==> src/rtl/rail_sequencer.sv <==
// N-rail power sequencer: ordered ramp-up with power-good timeout and settle delay,
// reverse-order ramp-down, latched faults. Optional auto-retry via macro AUTO_RETRY_EN.
module rail_sequencer #(
  parameter int NUM_RAILS     = 4,
  parameter int TIMER_WIDTH   = 16,
  parameter int PG_TIMEOUT    = 16000,
  parameter int SETTLE_CYCLES = 6400,
  parameter int RETRY_DELAY   = 32000,
  parameter int RETRY_LIMIT   = 2
) (
  input  logic                 sysclk_i,
  input  logic                 reset_i,
  input  logic                 enable_i,
  input  logic [NUM_RAILS-1:0] pg_i,
  input  logic                 clear_fault_i,
  output logic [NUM_RAILS-1:0] rail_en_o,
  output logic                 all_good_o,
  output logic                 fault_o,
  output logic [NUM_RAILS-1:0] fault_rail_o,
  output logic [2:0]           state_o
);

  localparam int IDX_W = (NUM_RAILS > 1) ? $clog2(NUM_RAILS) : 1;
  localparam int T_MAX = (PG_TIMEOUT > SETTLE_CYCLES)
                       ? ((PG_TIMEOUT > RETRY_DELAY) ? PG_TIMEOUT : RETRY_DELAY)
                       : ((SETTLE_CYCLES > RETRY_DELAY) ? SETTLE_CYCLES : RETRY_DELAY);
  localparam bit CFG_OK = (NUM_RAILS >= 1) && (NUM_RAILS <= 8) &&
                          (((T_MAX - 1) >> TIMER_WIDTH) == 0) &&
                          (PG_TIMEOUT >= 1) && (SETTLE_CYCLES >= 1) &&
                          (RETRY_DELAY >= 2) && (RETRY_LIMIT >= 0);
  localparam logic [NUM_RAILS-1:0] RAIL_ONE = NUM_RAILS'(1);

  if (!CFG_OK) begin : g_cfg_check
    $error("rail_sequencer: parameter set out of range");
  end

  typedef enum logic [2:0] {
    ST_OFF        = 3'd0,
    ST_RAMP_UP    = 3'd1,
    ST_SETTLE     = 3'd2,
    ST_ON         = 3'd3,
    ST_RAMP_DOWN  = 3'd4,
    ST_FAULT      = 3'd5,
    ST_RETRY_WAIT = 3'd6
  } state_t;

  state_t                 state_q, state_d;
  logic [TIMER_WIDTH-1:0] timer_q, timer_d;
  logic [IDX_W-1:0]       idx_q, idx_d;
  logic [NUM_RAILS-1:0]   rail_en_q, rail_en_d;
  logic                   all_good_q, all_good_d;
  logic                   fault_q, fault_d;
  logic [NUM_RAILS-1:0]   fault_rail_q, fault_rail_d;
  logic [NUM_RAILS-1:0]   mon_s, fail_s, first_fail_s, down_en_s;
`ifdef AUTO_RETRY_EN
  localparam int RETRY_W = $clog2(RETRY_LIMIT + 2);
  logic [RETRY_W-1:0]     retry_q, retry_d;
`endif

  // One-hot of the lowest set bit, so simultaneous failures report the lowest rail.
  function automatic logic [NUM_RAILS-1:0] lowest_one(input logic [NUM_RAILS-1:0] v);
    return v & (~v + NUM_RAILS'(1));
  endfunction

  function automatic logic [NUM_RAILS-1:0] clear_msb(input logic [NUM_RAILS-1:0] v);
    logic [NUM_RAILS-1:0] r;
    logic                 done;
    r    = v;
    done = 1'b0;
    for (int i = NUM_RAILS - 1; i >= 0; i--) begin
      if (!done && v[i]) begin
        r[i] = 1'b0;
        done = 1'b1;
      end
    end
    return r;
  endfunction

  // Rails whose power-good is watched; the ramping rail is exempt until its pg rises.
  always_comb begin
    mon_s = '0;
    case (state_q)
      ST_RAMP_UP: mon_s = rail_en_q & ~(RAIL_ONE << idx_q);
      ST_SETTLE:  mon_s = rail_en_q;
      ST_ON:      mon_s = rail_en_q;
      default:    mon_s = '0;
    endcase
  end

  assign fail_s       = mon_s & ~pg_i;
  assign first_fail_s = lowest_one(fail_s);
  assign down_en_s    = clear_msb(rail_en_q);

  // Next-state logic: fault takes priority over enable drop in every monitored state.
  always_comb begin
    state_d      = state_q;
    timer_d      = timer_q;
    idx_d        = idx_q;
    rail_en_d    = rail_en_q;
    fault_d      = fault_q;
    fault_rail_d = fault_rail_q;
`ifdef AUTO_RETRY_EN
    retry_d      = retry_q;
`endif
    case (state_q)
      ST_OFF: begin
        timer_d = '0;
        if (enable_i) begin
          state_d   = ST_RAMP_UP;
          idx_d     = '0;
          rail_en_d = RAIL_ONE;
        end else begin
          rail_en_d = '0;
        end
      end
      ST_RAMP_UP: begin
        if (|fail_s) begin
          state_d      = ST_FAULT;
          rail_en_d    = '0;
          fault_d      = 1'b1;
          fault_rail_d = first_fail_s;
          timer_d      = '0;
        end else if (!enable_i) begin
          state_d   = (down_en_s == '0) ? ST_OFF : ST_RAMP_DOWN;
          rail_en_d = down_en_s;
          timer_d   = '0;
        end else if (pg_i[idx_q]) begin
          state_d = ST_SETTLE;
          timer_d = '0;
        end else if (timer_q == TIMER_WIDTH'(PG_TIMEOUT - 1)) begin
          state_d      = ST_FAULT;
          rail_en_d    = '0;
          fault_d      = 1'b1;
          fault_rail_d = RAIL_ONE << idx_q;
          timer_d      = '0;
        end else begin
          timer_d = timer_q + TIMER_WIDTH'(1);
        end
      end
      ST_SETTLE: begin
        if (|fail_s) begin
          state_d      = ST_FAULT;
          rail_en_d    = '0;
          fault_d      = 1'b1;
          fault_rail_d = first_fail_s;
          timer_d      = '0;
        end else if (!enable_i) begin
          state_d   = (down_en_s == '0) ? ST_OFF : ST_RAMP_DOWN;
          rail_en_d = down_en_s;
          timer_d   = '0;
        end else if (timer_q == TIMER_WIDTH'(SETTLE_CYCLES - 1)) begin
          timer_d = '0;
          if (idx_q == IDX_W'(NUM_RAILS - 1)) begin
            state_d = ST_ON;
`ifdef AUTO_RETRY_EN
            retry_d = '0;
`endif
          end else begin
            state_d   = ST_RAMP_UP;
            idx_d     = idx_q + IDX_W'(1);
            rail_en_d = rail_en_q | (RAIL_ONE << (idx_q + IDX_W'(1)));
          end
        end else begin
          timer_d = timer_q + TIMER_WIDTH'(1);
        end
      end
      ST_ON: begin
        timer_d = '0;
        if (|fail_s) begin
          state_d      = ST_FAULT;
          rail_en_d    = '0;
          fault_d      = 1'b1;
          fault_rail_d = first_fail_s;
        end else if (!enable_i) begin
          state_d   = (down_en_s == '0) ? ST_OFF : ST_RAMP_DOWN;
          rail_en_d = down_en_s;
        end else begin
          state_d = ST_ON;
        end
      end
      ST_RAMP_DOWN: begin
        if (timer_q == TIMER_WIDTH'(SETTLE_CYCLES - 1)) begin
          rail_en_d = down_en_s;
          timer_d   = '0;
          state_d   = (down_en_s == '0) ? ST_OFF : ST_RAMP_DOWN;
        end else begin
          timer_d = timer_q + TIMER_WIDTH'(1);
        end
      end
      ST_FAULT: begin
        timer_d   = '0;
        rail_en_d = '0;
        if (clear_fault_i && !enable_i) begin
          state_d      = ST_OFF;
          fault_d      = 1'b0;
          fault_rail_d = '0;
`ifdef AUTO_RETRY_EN
          retry_d      = '0;
        end else if (enable_i && (retry_q < RETRY_W'(RETRY_LIMIT))) begin
          // The FAULT cycle counts toward the delay, so the timer starts at one.
          state_d = ST_RETRY_WAIT;
          retry_d = retry_q + RETRY_W'(1);
          timer_d = TIMER_WIDTH'(1);
`endif
        end else begin
          state_d = ST_FAULT;
        end
      end
`ifdef AUTO_RETRY_EN
      ST_RETRY_WAIT: begin
        rail_en_d = '0;
        if (!enable_i) begin
          state_d = ST_FAULT;
          timer_d = '0;
        end else if (timer_q == TIMER_WIDTH'(RETRY_DELAY - 1)) begin
          state_d   = ST_RAMP_UP;
          idx_d     = '0;
          rail_en_d = RAIL_ONE;
          timer_d   = '0;
        end else begin
          timer_d = timer_q + TIMER_WIDTH'(1);
        end
      end
`endif
      default: begin
        // Illegal encoding: drop every rail and latch a fault.
        state_d   = ST_FAULT;
        rail_en_d = '0;
        fault_d   = 1'b1;
        timer_d   = '0;
      end
    endcase
    all_good_d = (state_q == ST_ON) && (state_d == ST_ON);
  end

  // State and output registers with synchronous reset.
  always_ff @(posedge sysclk_i) begin
    if (reset_i) begin
      state_q      <= ST_OFF;
      timer_q      <= '0;
      idx_q        <= '0;
      rail_en_q    <= '0;
      all_good_q   <= 1'b0;
      fault_q      <= 1'b0;
      fault_rail_q <= '0;
`ifdef AUTO_RETRY_EN
      retry_q      <= '0;
`endif
    end else begin
      state_q      <= state_d;
      timer_q      <= timer_d;
      idx_q        <= idx_d;
      rail_en_q    <= rail_en_d;
      all_good_q   <= all_good_d;
      fault_q      <= fault_d;
      fault_rail_q <= fault_rail_d;
`ifdef AUTO_RETRY_EN
      retry_q      <= retry_d;
`endif
    end
  end

  assign rail_en_o    = rail_en_q;
  assign all_good_o   = all_good_q;
  assign fault_o      = fault_q;
  assign fault_rail_o = fault_rail_q;
  assign state_o      = state_q;

endmodule

==> config.mk <==
export PLATFORM = asap7
export DESIGN_NAME = rail_sequencer
export DESIGN_NICKNAME = d
export VERILOG_FILES = /design/src/rtl/rail_sequencer.sv
export SDC_FILE = /design/constraint.sdc
export NUM_CORES = 1
export LEC_CHECK = 0
export ABC_AREA = 0
export BUFFER_PORTS_ARGS = -buffer_cell BUFx4_ASAP7_75t_R
export CAP_MARGIN = 20
export CORE_MARGIN = 0.5
export CORE_UTILIZATION = 65
export CORNER = WC
export DETAILED_ROUTE_END_ITERATION = 8
export HOLD_SLACK_MARGIN = 12.0
export PLACE_DENSITY = 0.87
export REMOVE_ABC_BUFFERS = 1
export SETUP_SLACK_MARGIN = 15.0
export SLEW_MARGIN = 20
export SYNTH_ARGS = -nofsm -noshare
export SYNTH_HDL_FRONTEND = slang
export SYNTH_SLANG_ARGS = --single-unit
==> constraint.sdc <==
# times in ps, capacitances in fF
create_clock -name sysclk_i -period 1160 [get_ports sysclk_i]
set_clock_uncertainty 5 [all_clocks]
set_input_delay 174 -clock sysclk_i [delete_from_list [all_inputs] [get_ports sysclk_i]]
set_output_delay 174 -clock sysclk_i [all_outputs]
set_load 5 [all_outputs]
* After elaboration in Yosys (flattened, before gate mapping)
Cells that the tools add are included.
** Operators by class
- Bitwise logic cells :: 8
- Eq/ne operators :: 25
- Magnitude comparators :: 1
- Mux-type cells :: 65
- Shifts and indexed selects :: 2
- Add/sub/neg operators :: 3
- Reductions and logical operators :: 20
** Operator list (count)
- 2-to-1 mux 16 bit :: 7
- 2-to-1 mux 4 bit :: 17
- one-hot mux 16 bit (3 select lines) :: 1
- 2-to-1 mux 3 bit :: 13
- AND reduction 6 bit :: 4
- one-hot mux 4 bit (5 select lines) :: 1
- one-hot mux 3 bit (6 select lines) :: 1
- adder 16 x 1 -> 16 bit (second input constant) :: 1
- equality test 16 x 13 -> 1 bit (second input constant) :: 1
- equality test 16 x 14 -> 1 bit (second input constant) :: 1
- inequality test 4 bit (second input constant) :: 4
- 2-to-1 mux 1 bit :: 14
- inequality test 2 bit (second input constant) :: 7
- bitwise AND 4 bit :: 3
- 2-to-1 mux 2 bit :: 6
- inequality test 3 bit (second input constant) :: 4
- NOT 4 bit :: 3
- one-hot mux 4 bit (3 select lines) :: 1
- equality test 3 x 2 -> 1 bit (second input constant) :: 3
- one-hot mux 4 bit (2 select lines) :: 1
- left shift 1 x 2 -> 4 bit (first input constant) :: 2
- equality test 3 bit (second input constant) :: 2
- logical AND 1 bit :: 5
- adder 4 x 1 -> 4 bit (second input constant) :: 1
- 17 further kinds :: 21
** Storage, ports and cells
- Word-level logic and storage cells :: 131
- Input port bits :: 8
- Register bits :: 31

* Logic depth before layout (Yosys ltp)
Gate-level depths: netlist (run 1).
- Word-level depth :: 17
- Gate-level depth with buffers :: 9

* Least setup slack after synthesis (run 1)
Ideal clock, no wire load.
- Path type :: input port to flip-flop
- From :: input port pg_i[1]
- To :: register fault_rail_q[0], in the netlist fault_rail_o[0]
- Required time :: 1128.1 ps
- Setup slack :: 614.2 ps
- Arrival time :: 513.9 ps
- Stages on the path :: 7
- Cell sequence :: OR2x2 > AO31x2 > AND4x2 > NOR2x1 > AOI211x1 > OA211x2 > BUFx6f
** Between the ends
- Word-level cells in the longest chain between the ends :: 5
** Ends and longest elaborated chain
- from (decl) :: RTL line 14 : input logic [NUM_RAILS-1:0] pg_i,
- NOT 4 bit :: RTL line 90 : assign fail_s = mon_s & ~pg_i;
- bitwise AND 4 bit :: RTL line 90
- OR reduction 4 bit :: RTL line 117, 141, 169
- inequality test 3 bit (no line), or another cell as far along
- AND reduction 6 bit (no line) or one-hot mux 4 bit (3 select lines) (tied branches)
- to (signal assigned) :: RTL line 256 : fault_rail_q <= fault_rail_d;
- to (decl) :: RTL line 53 : logic [NUM_RAILS-1:0] fault_rail_q, fault_rail_d;
Several ways; a longest one is shown, not always the timed one. The select of a mux whose other input is x is not followed.
A chain may end at the register's enable or synchronous reset.

* Worst setup path in the final report (run 1)
- From :: register idx_q[0]
- To :: register fault_rail_q[2], in the netlist fault_rail_o[2]
** Between the ends
- Word-level cells in the longest chain between the ends :: 10
** Ends and longest elaborated chain
- from (decl) :: RTL line 49 : logic [IDX_W-1:0] idx_q, idx_d;
- from (signal assigned) :: RTL line 252 : idx_q <= idx_d;
- left shift 1 x 2 -> 4 bit :: RTL line 83, 134
- NOT 4 bit :: RTL line 83 : ST_RAMP_UP: mon_s = rail_en_q & ~(RAIL_ONE << idx_q);
- bitwise AND 4 bit :: RTL line 83
- one-hot mux 4 bit (2 select lines) :: RTL line 82 : case (state_q)
- bitwise AND 4 bit :: RTL line 90
- NOT 4 bit :: RTL line 62 : return v & (~v + NUM_RAILS'(1));
- adder 4 x 1 -> 4 bit :: RTL line 62
- bitwise AND 4 bit :: RTL line 62
- 2-to-1 mux 4 bit, on equally long branches :: RTL line 117, 141, 169
- one-hot mux 4 bit (3 select lines) :: RTL line 105 : case (state_q)
Several ways; a longest one is shown, not always the timed one. The select of a mux whose other input is x is not followed.

==> results.py, run 1 <==
metrics = {
    "power": {
        "leakagePower_uw": 0.468,
        "pwr-share-clk": 0.330,
        "p_switching_uw": 13.4,
        "combPwrFrac": 0.150,
        "p_per_area_mw_per_mm2": 1450,
        "p_sw_frac": 0.268,
        "power.internal_uw": 36.2,
        "peakVddDrop_uv": 477,
        "seqPwrFrac": 0.520,
    },
    "clock_tree": {
        "clockBufferDepth": 2,
        "cts_sinks": 31,
        "cts_made_buffers": 5,
        "tritoncts": "built",
        "cts_setup_buffers": 0,
        "clock_latency_ps": 77,
        "cts_root_buffer": "BUFx2",
        "clk_pin_slew_ps": 49,
        "htreeDepth": 2,
        "cts_resized": 0,
        "cts.hold.buffers_added": 0,
    },
    "logic_synthesis": {
        "synth-main-ff-cell": "DFFHQNx1",
        "netlist.area_leader.share": 0.281,
        "synthCells": 261,
        "synth_comb_area_leader": "simple AND/OR/NAND/NOR gates",
        "ys_top_cells_by_count": "DFFHQNx1, INVx1, NOR2x1, AND3x1, NAND2x1",
        "yosysTopAreaCell": "DFFHQNx1",
        "synth_compound_area_frac": 0.247,
        "synth.most_common_cell": "DFFHQNx1",
        "ys.warnings.count": 1,
        "netlist_area_um2": 32.2,
        "synth-simple-area-share": 0.327,
        "synthTopCellsByArea": "DFFHQNx1, NOR2x1, AND3x1, NAND2x1, OA21x2",
        "synth_area_per_cell_um2": 0.123,
        "synthArstFlopShare": 0,
        "synth-seq-area-share": 0.281,
        "synthAdderAreaFrac": 0.00408,
        "synthXorXnorAreaFrac": 0.0498,
        "synthDistinctLibCells": 42,
        "synth-seq-cells": 31,
    },
    "global_route": {
        "grt_usage": 0.108,
        "grt_pass1_vias": 2074,
        "grt-ovfl-total": 0,
        "grt_pass1_wl_um": 913,
        "grt_max_degree": 20,
    },
    "detailed_routing": {
        "ant_nets": 0,
        "vias_per_cell": 7.14,
        "routed-wl-m4_um": 61,
        "drt_iter0_markers": 92,
        "wl_m2_um": 215,
        "num_vias": 2306,
        "firstDrtPassIters": 3,
        "wl_m3_um": 249,
        "drc": 0,
        "wl_per_cell_um": 1.65,
        "totalWireLength_um": 534,
    },
    "run": {
        "max_cap_violations": 0,
    },
    "timing": {
        "period_needed_ps": 637,
        "slew_viol_final": 0,
        "slew_headroom": 0.399,
        "fmax_ghz": 1.57,
        "setup_violations": 0,
        "tns_ps": 0,
        "period_share": 0.549,
        "hold_violations": 0,
        "tightest_slew_ps": 192,
        "grt_setup_unrepaired": "false",
    },
    "critical_path": {
        "cp_max_fo": 15,
        "critPathBufInv": 1,
        "critPathLaunchType": "flip-flop",
        "path_cells": "INVx1 > AO31x2 > AND4x2 > NOR2x1 > AOI211x1 > AND2x2 > OA21x2",
        "slowest_delay_ps": 148,
        "cp_data_required_time_ps": 1211,
        "cp-end-kind": "flip-flop",
        "crit_type": "flip-flop to flip-flop",
        "cp_slowest_cell": "DFFHQNx1",
        "reg2regPathDepth": 7,
        "critPathTopFamily": "simple AND/OR/NAND/NOR gates",
        "crit_cells": 7,
        "cp.arrival_ps": 688,
    },
    "floorplan": {
        "core.rowCount": 25,
        "start_util": 0.685,
        "die_x_um": 8.04,
        "pin_count": 21,
        "coreArea_um2": 47.0,
        "die_height_um": 8.04,
        "dieArea_um2": 64.6,
    },
    "final_layout": {
        "fin_nets": 280,
        "finish.utilization": 0.736,
        "fillers": 257,
        "design_area_um2": 34.6,
        "syn2layout_area_growth_pct": 7.56,
        "antennaDiodeCount": 0,
        "drive_above_1_share": 0.341,
    },
    "worst_hold_path": {
        "min_path_type": "flip-flop to flip-flop",
        "hold_path_depth": 1,
    },
    "placement": {
        "finalWeightedCongestion": 0.528,
        "dp_hpwl_um": 400,
        "place_area_um2": 33.9,
        "port-buffer-count": 20,
    },
    "status": {
        "status": "finished clean",
    },
}
-- flip-flops by register name, summed over array words and instances (netlist names) --
name / flops
timer_q: 16
fault_rail_o: 4
rail_en_o: 4
state_o: 3
idx_q: 2
all_good_o: 1
fault_o: 1
-- cell usage in the layout (no fill, tap or decap), drive strengths merged, types with 3 or more instances in the layout --
cell type / Yosys / final
XNOR2: 8 / 8
AOI211: 4 / 4
OA33: 3 / 3
INV: 24 / 25
AND5: 4 / 4
AND3: 21 / 21
BUF: 17 / 28
AND4: 8 / 8
OAI21: 10 / 10
AO21: 15 / 15
OA211: 6 / 6
DFFHQN: 31 / 31
NOR2: 23 / 23
OA21: 17 / 17
OR2: 8 / 8
OR3: 12 / 12
NAND2: 20 / 20
AND2: 10 / 10
-- worst register-to-register path: stages (launching register included) --
cell	delay (ps)
DFFHQNx1	148
INVx1	76
AO31x2	53
AND4x2	92
NOR2x1	64
AOI211x1	91
AND2x2	56
OA21x2	31
-- through the flow --
| step | instances | power, µW | hold slack, ps | setup slack (ps) |
|---|---|---|---|---|
| 4_1_cts | 323 | 50.2 | 88.4 | 531 |
| 3_5_place_dp | 315 | 34.5 | 88.9 | 524 |
| 2_1_floorplan | 244 | 32.4 | 76.8 | 573 |
| 5_1_grt | 323 | 51.4 | 90.9 | 504 |
| 6_report | 323 | 50.0 | 85.6 | 523 |
| 3_3_place_gp | 315 | 34.5 | 81.0 | 533 |
-- layout make-up --
cell class / count / area (µm²) / share of cell area
clock buffers: 7 / 0.685 / 0.0198
inverters: 24 / 1.05 / 0.0303
multi-input cells: 189 / 20.2 / 0.584
repair buffers: 21 / 2.11 / 0.0611
clock inverters: 1 / 0.0729 / 0.00211
flip-flops and latches: 31 / 9.04 / 0.261
well taps: 50 / 1.46 / 0.0421
-- power by group through the flow --
stage / logic [µW] / registers [µW] / clock network [µW]
6_report: 7.51 / 26.0 / 16.5
5_1_grt: 7.75 / 26.0 / 17.6
4_1_cts: 7.45 / 26.0 / 16.7
3_5_place_dp: 7.42 / 27.1 / 0
3_3_place_gp: 7.38 / 27.1 / 0
2_1_floorplan: 5.36 / 27.0 / 0
-- cells by family after synthesis --
logic type | count (synthesis)
and+or+nand+nor | 111
AOI/OAI and AO/OA | 67
buffers and inverters | 41
DFF | 31
xor gates and xnor gates | 10
adders and majority gates | 1
-- routing by layer --
layer / GRT usage / vias up / part of all wire
M7: 0 / - / 0
M6: 0 / 0 / 0
M5: 0.0238 / 0 / 0.013
M4: 0.0315 / 16 / 0.11
M3: 0.196 / 150 / 0.47
M2: 0.275 / 1207 / 0.40
M1: - / 933 / -
-- path summary, 6_finish.rpt --
check	start	end	slack (ps)
worst max-delay path	idx_q[0]$_SDFFE_PP0P_	fault_rail_o[2]$_SDFFE_PP0P_	523
worst min-delay path	fault_o$_SDFFE_PP0P_	fault_o$_SDFFE_PP0P_	86
worst max register to register	idx_q[0]$_SDFFE_PP0P_	fault_rail_o[2]$_SDFFE_PP0P_	523
worst min register to register	fault_o$_SDFFE_PP0P_	fault_o$_SDFFE_PP0P_	86
Power figures use the tool's default switching activity.
==> run 2: changes to the inputs <==
CORE_UTILIZATION = 60   (was 65)
PLACE_DENSITY = 0.82   (was 0.87)
clock period = 603 ps   (was 1160 ps; I/O delays follow)
==> run 2 against run 1 <==
Against the previous run: power is 93% higher; register-to-register slack lost 480 ps; critical path depth increased by 1; sequential share of layout area shrank 0.73 points; flip-flop and latch count unchanged; cell count rose by 5.0%; worst hold slack lost 49 ps; global-route usage is 0.30 points lower; die area increased by 7.3%; via count is 2.2% higher; fmax rose by 14%.
==> results.py, run 2 (same netlist as run 1, synthesis figures left out) <==
metrics = {
    "timing": {
        "slew_headroom": 0.635,
        "slew_viol_final": 0,
        "hold_violations": 0,
        "grt_setup_unrepaired": "false",
        "period_share": 0.929,
        "period_needed_ps": 560,
        "setup_violations": 0,
        "fmax_ghz": 1.78,
        "tightest_slew_ps": 117,
        "tns_ps": 0,
    },
    "critical_path": {
        "ff2ff_setup_slack_ps": 43,
        "critPathLaunchType": "flip-flop",
        "cp-end-kind": "flip-flop",
        "cp_data_required_time_ps": 672,
        "critPathBufInv": 2,
        "crit_cells": 8,
        "reg2regPathDepth": 8,
        "cp_max_fo": 15,
        "crit_type": "flip-flop to flip-flop",
        "cp_common_cell": "BUFx2",
        "reg2reg_to": "fault_rail_o[0]$_SDFFE_PP0P_",
        "cp_slowest_cell": "DFFHQNx2",
        "slowest_delay_ps": 117,
        "path_cells": "BUFx2 > AO31x2 > AND4x2 > NOR2x1 > AOI211x1 > BUFx2 > NAND2x1 > OA211x2",
        "critPathTopFamily": "simple AND/OR/NAND/NOR gates",
        "reg2reg_from": "idx_q[0]$_SDFFE_PP0P_",
        "cp.arrival_ps": 629,
    },
    "detailed_routing": {
        "routed-wl-m4_um": 56,
        "firstDrtPassIters": 3,
        "wl_m3_um": 250,
        "ant_nets": 0,
        "drc": 0,
        "num_vias": 2357,
        "totalWireLength_um": 552,
        "wl_m2_um": 234,
        "wl_per_cell_um": 1.63,
        "vias_per_cell": 6.95,
        "drt_iter0_markers": 53,
    },
    "final_layout": {
        "top_register": "timer_q",
        "finish.utilization": 0.704,
        "syn2layout_area_growth_pct": 11.0,
        "final_common_cell": "DFFHQNx1",
        "fillers": 272,
        "fin_nets": 294,
        "antennaDiodeCount": 0,
        "final_cell_mix": "DFFHQNx1, INVx1, NOR2x1, AND3x1",
        "drive_above_1_share": 0.380,
        "largest_reg_flops": 16,
    },
    "floorplan": {
        "die_x_um": 8.32,
        "start_util": 0.634,
        "dieArea_um2": 69.3,
        "die_height_um": 8.32,
        "core.rowCount": 26,
        "coreArea_um2": 50.8,
        "pin_count": 21,
    },
    "global_route": {
        "grt-ovfl-total": 0,
        "grt_max_degree": 17,
        "grt_pass1_wl_um": 916,
        "grt_pass1_vias": 2067,
        "grt_usage": 0.105,
    },
    "placement": {
        "finalWeightedCongestion": 0.510,
        "dp_hpwl_um": 419,
        "port-buffer-count": 20,
    },
    "worst_hold_path": {
        "hold_end": "fault_o$_SDFFE_PP0P_",
        "min_from": "reset_i",
        "min_path_type": "primary input to flip-flop",
        "hold_path_depth": 2,
    },
    "power": {
        "p_per_area_mw_per_mm2": 2710,
        "peakVddDrop_uv": 738,
        "p_total_uw": 96.7,
        "leakagePower_uw": 0.490,
    },
    "clock_tree": {
        "cts_root_buffer": "BUFx2",
        "clockBufferDepth": 2,
        "tritoncts": "built",
        "htreeDepth": 2,
        "clk_pin_slew_ps": 51,
        "cts.hold.buffers_added": 0,
        "cts_sinks": 31,
        "clock_latency_ps": 78,
        "cts_made_buffers": 5,
    },
    "run": {
        "max_cap_violations": 0,
    },
    "status": {
        "status": "finished clean",
    },
}
==> run 2: final cells by class <==
class	count	area, µm²	share of cell area
multi-input cells	189	20.2	0.565
flip-flops and latches	31	9.07	0.254
repair buffers	35	3.13	0.0877
well taps	52	1.52	0.0424
inverters	24	1.05	0.0294
clock buffers	7	0.685	0.0192
clock inverters	1	0.0729	0.00204
==> run 2: worst reg2reg max path, delay by kind of cell (launching register included) <==
family                 cells  stage delay [ps]
flip-flops                 1              117
AND/OR/NAND/NOR            3              167
AO/OA/AOI/OAI              3              158
buffers and inverters      2              112
==> run 2: how the worst max path moves through the flow <==
stage / end / start
finish: fault_rail_o[0]$_SDFFE_PP0P_ / idx_q[0]$_SDFFE_PP0P_
global route: fault_rail_o[0]$_SDFFE_PP0P_ / idx_q[0]$_SDFFE_PP0P_
CTS: fault_rail_o[0]$_SDFFE_PP0P_ / idx_q[0]$_SDFFE_PP0P_
detailed placement: fault_rail_o[0]$_SDFFE_PP0P_ / idx_q[1]$_SDFFE_PP0P_
global placement: fault_rail_o[3]$_SDFFE_PP0P_ / idx_q[0]$_SDFFE_PP0P_
floorplan: fault_rail_o[2]$_SDFFE_PP0P_ / state_o[1]$_SDFF_PP0_
==> run 2: per-layer routing <==
metal	vias up	global-route usage	part of all wire
M5	0	0.0269	0.018
M4	16	0.0300	0.10
M3	118	0.189	0.45
M2	1262	0.265	0.42
M6	0	0	0
M1	961	-	-
M7	-	0	0
==> run 2: what timing repair did <==
item / CTS / global route
setup endpoints to repair: 0 / 2
setup buffers: 0 / 2
gates resized for setup: 0 / 2
==> run 2: metrics by stage <==
| stage | hold slack (ps) | instances | cell area [µm²] | setup slack [ps] |
|---|---|---|---|---|
| after floorplan | 76.8 | 244 | 30.3 | 16.3 |
| final | 36.8 | 339 | 35.7 | 42.6 |
| after detailed placement | 84.3 | 329 | 34.8 | 33.1 |
| after CTS | 37.0 | 337 | 35.6 | 23.7 |
| after global routing | 33.9 | 339 | 35.7 | 23.8 |
| after global placement | 81.7 | 329 | 34.8 | 42.3 |
==> run 2: power by group <==
| part | switching [µW] | internal [µW] |
|---|---|---|
| sequential | 0.840 | 48.5 |
| clock | 17.1 | 14.9 |
| combinational | 8.24 | 6.50 |
==> run 3: changes to the inputs <==
MAX_ROUTING_LAYER = M5   (was unset)
==> run 3 against run 2 <==
Against the previous run: flip-flop and latch count stayed put; register-to-register slack worse by 8 ps; power is 0.23% lower; critical endpoint is now fault_rail_o[3]$_SDFFE_PP0P_.
==> results.py, run 3 (same netlist as run 1, synthesis figures left out) <==
metrics = {
    "status": {
        "status": "finished clean",
    },
    "timing": {
        "slew_headroom": 0.651,
        "setup_violations": 0,
        "tns_ps": 0,
        "grt_setup_unrepaired": "false",
        "period_needed_ps": 569,
        "hold_violations": 0,
        "fmax_ghz": 1.76,
        "setup_ws_ps": 34.5,
        "slew_viol_final": 0,
        "tightest_slew_ps": 112,
        "period_share": 0.943,
        "whs_ps": 36.4,
    },
    "critical_path": {
        "cp_max_fo": 15,
        "ff2ff_setup_slack_ps": 34,
        "cp_data_required_time_ps": 671,
        "cp_slowest_cell": "DFFHQNx2",
        "cp.arrival_ps": 637,
        "slowest_delay_ps": 123,
        "critPathLaunchType": "flip-flop",
        "path_cells": "INVx1 > AO31x2 > AND4x2 > NOR2x1 > AOI211x1 > BUFx2 > NAND2x1 > OA211x2",
        "cp-end-kind": "flip-flop",
        "crit_type": "flip-flop to flip-flop",
    },
    "power": {
        "leakagePower_uw": 0.488,
        "combPwrFrac": 0.157,
        "pwr-share-clk": 0.330,
        "p_sw_frac": 0.270,
        "p_per_area_mw_per_mm2": 2700,
        "power.internal_uw": 70.0,
        "seqPwrFrac": 0.512,
        "peakVddDrop_uv": 758,
        "p_switching_uw": 26.0,
    },
    "final_layout": {
        "antennaDiodeCount": 0,
        "drive_above_1_share": 0.378,
        "multi_input_area_um2": 20.2,
        "finish.utilization": 0.702,
        "final_cell_mix": "DFFHQNx1, INVx1, NOR2x1, AND3x1",
        "syn2layout_area_growth_pct": 10.8,
        "fillers": 298,
        "fin_nets": 293,
        "instances_no_fill": 338,
        "seq_area_um2": 9.07,
        "top_register": "timer_q",
        "largest_reg_flops": 16,
        "final_common_cell": "DFFHQNx1",
    },
    "global_route": {
        "grt_pass1_wl_um": 940,
        "grt_usage": 0.141,
        "grt_pass1_vias": 2069,
        "grt-ovfl-total": 0,
        "grt_max_degree": 17,
    },
    "floorplan": {
        "die_x_um": 8.32,
        "core.rowCount": 26,
        "start_util": 0.634,
        "coreArea_um2": 50.8,
        "pin_count": 21,
        "dieArea_um2": 69.3,
        "die_height_um": 8.32,
    },
    "clock_tree": {
        "clk_pin_slew_ps": 50,
        "clock_latency_ps": 78,
        "cts_root_buffer": "BUFx2",
        "cts_made_buffers": 5,
        "cts_sinks": 31,
        "htreeDepth": 2,
        "tritoncts": "built",
        "clockBufferDepth": 2,
    },
    "worst_hold_path": {
        "min_path_type": "primary input to flip-flop",
    },
    "detailed_routing": {
        "vias_per_cell": 6.93,
        "num_vias": 2341,
        "totalWireLength_um": 570,
        "drc": 0,
        "wl_m2_um": 236,
        "wl_m3_um": 262,
        "routed-wl-m4_um": 58,
        "wl_per_cell_um": 1.69,
        "drt_iter0_markers": 64,
        "firstDrtPassIters": 3,
        "ant_nets": 0,
    },
    "placement": {
        "dp_hpwl_um": 432,
        "finalWeightedCongestion": 0.575,
        "place_inst": 329,
        "port-buffer-count": 20,
        "dpl_worst_slack_ps": 31.6,
    },
    "run": {
        "max_cap_violations": 0,
    },
}
==> run 3: changes by cell type in the layout (fill, tap and decap cells not counted) <==
cell / delta
BUFx2: -1
==> run 3: path summary, 6_finish.rpt <==
path                                            start                      endpoint  depth (start not counted)
worst max-delay path            idx_q[1]$_SDFFE_PP0P_  fault_rail_o[3]$_SDFFE_PP0P_                          8
worst min-delay path                          reset_i          fault_o$_SDFFE_PP0P_                          2
worst min register to register   fault_o$_SDFFE_PP0P_          fault_o$_SDFFE_PP0P_                          1
worst max register to register  idx_q[1]$_SDFFE_PP0P_  fault_rail_o[3]$_SDFFE_PP0P_                          8
==> run 3: stage by stage <==
step / instance area (µm²) / power, µW
final: 35.7 / 96.5
after floorplan: 30.3 / 62.0
after CTS: 35.6 / 96.6
after global placement: 34.8 / 66.5
after detailed placement: 34.8 / 66.5
after global routing: 35.7 / 98.5
==> run 3: per-layer routing <==
layer / global-route usage / vias up / part of all wire
M4: 0.0312 / 17 / 0.10
M7: - / - / 0
M6: - / 0 / 0
M5: 0.0333 / 0 / 0.021
M3: 0.190 / 137 / 0.46
M2: 0.276 / 1228 / 0.41
M1: - / 959 / -
==> run 3: repair_timing <==
action / in CTS / in global routing
setup buffers: 0 / 1
setup endpoints to repair: 0 / 2
endpoints found under the hold margin: 0 / 0
gates resized for setup: 0 / 2
hold buffers: 0 / 0
==> run 3: cell type report <==
class | count | area share
timing repair buffer | 34 | 0.0859
clock inverter | 1 | 0.00204
clock buffer | 7 | 0.0192
tap | 52 | 0.0425
multi-input combinational | 189 | 0.567
inverter | 24 | 0.0294
sequential | 31 | 0.254
==> run 3: worst max-delay path, delay by kind of cell (launching register included) <==
family          cells  cell delay (ps)
compound gates      3              164
buf+inv             2              103
flops               1              123
simple gates        3              167
==> run 3: power by group through the flow <==
stage	Clock [µW]	Sequential, µW	Combinational [µW]
after floorplan	0	51.9	10.0
after global placement	0	51.5	15.0
after detailed placement	0	51.5	15.0
after CTS	32.1	49.4	15.1
after global routing	33.4	49.5	15.7
final	31.9	49.4	15.2
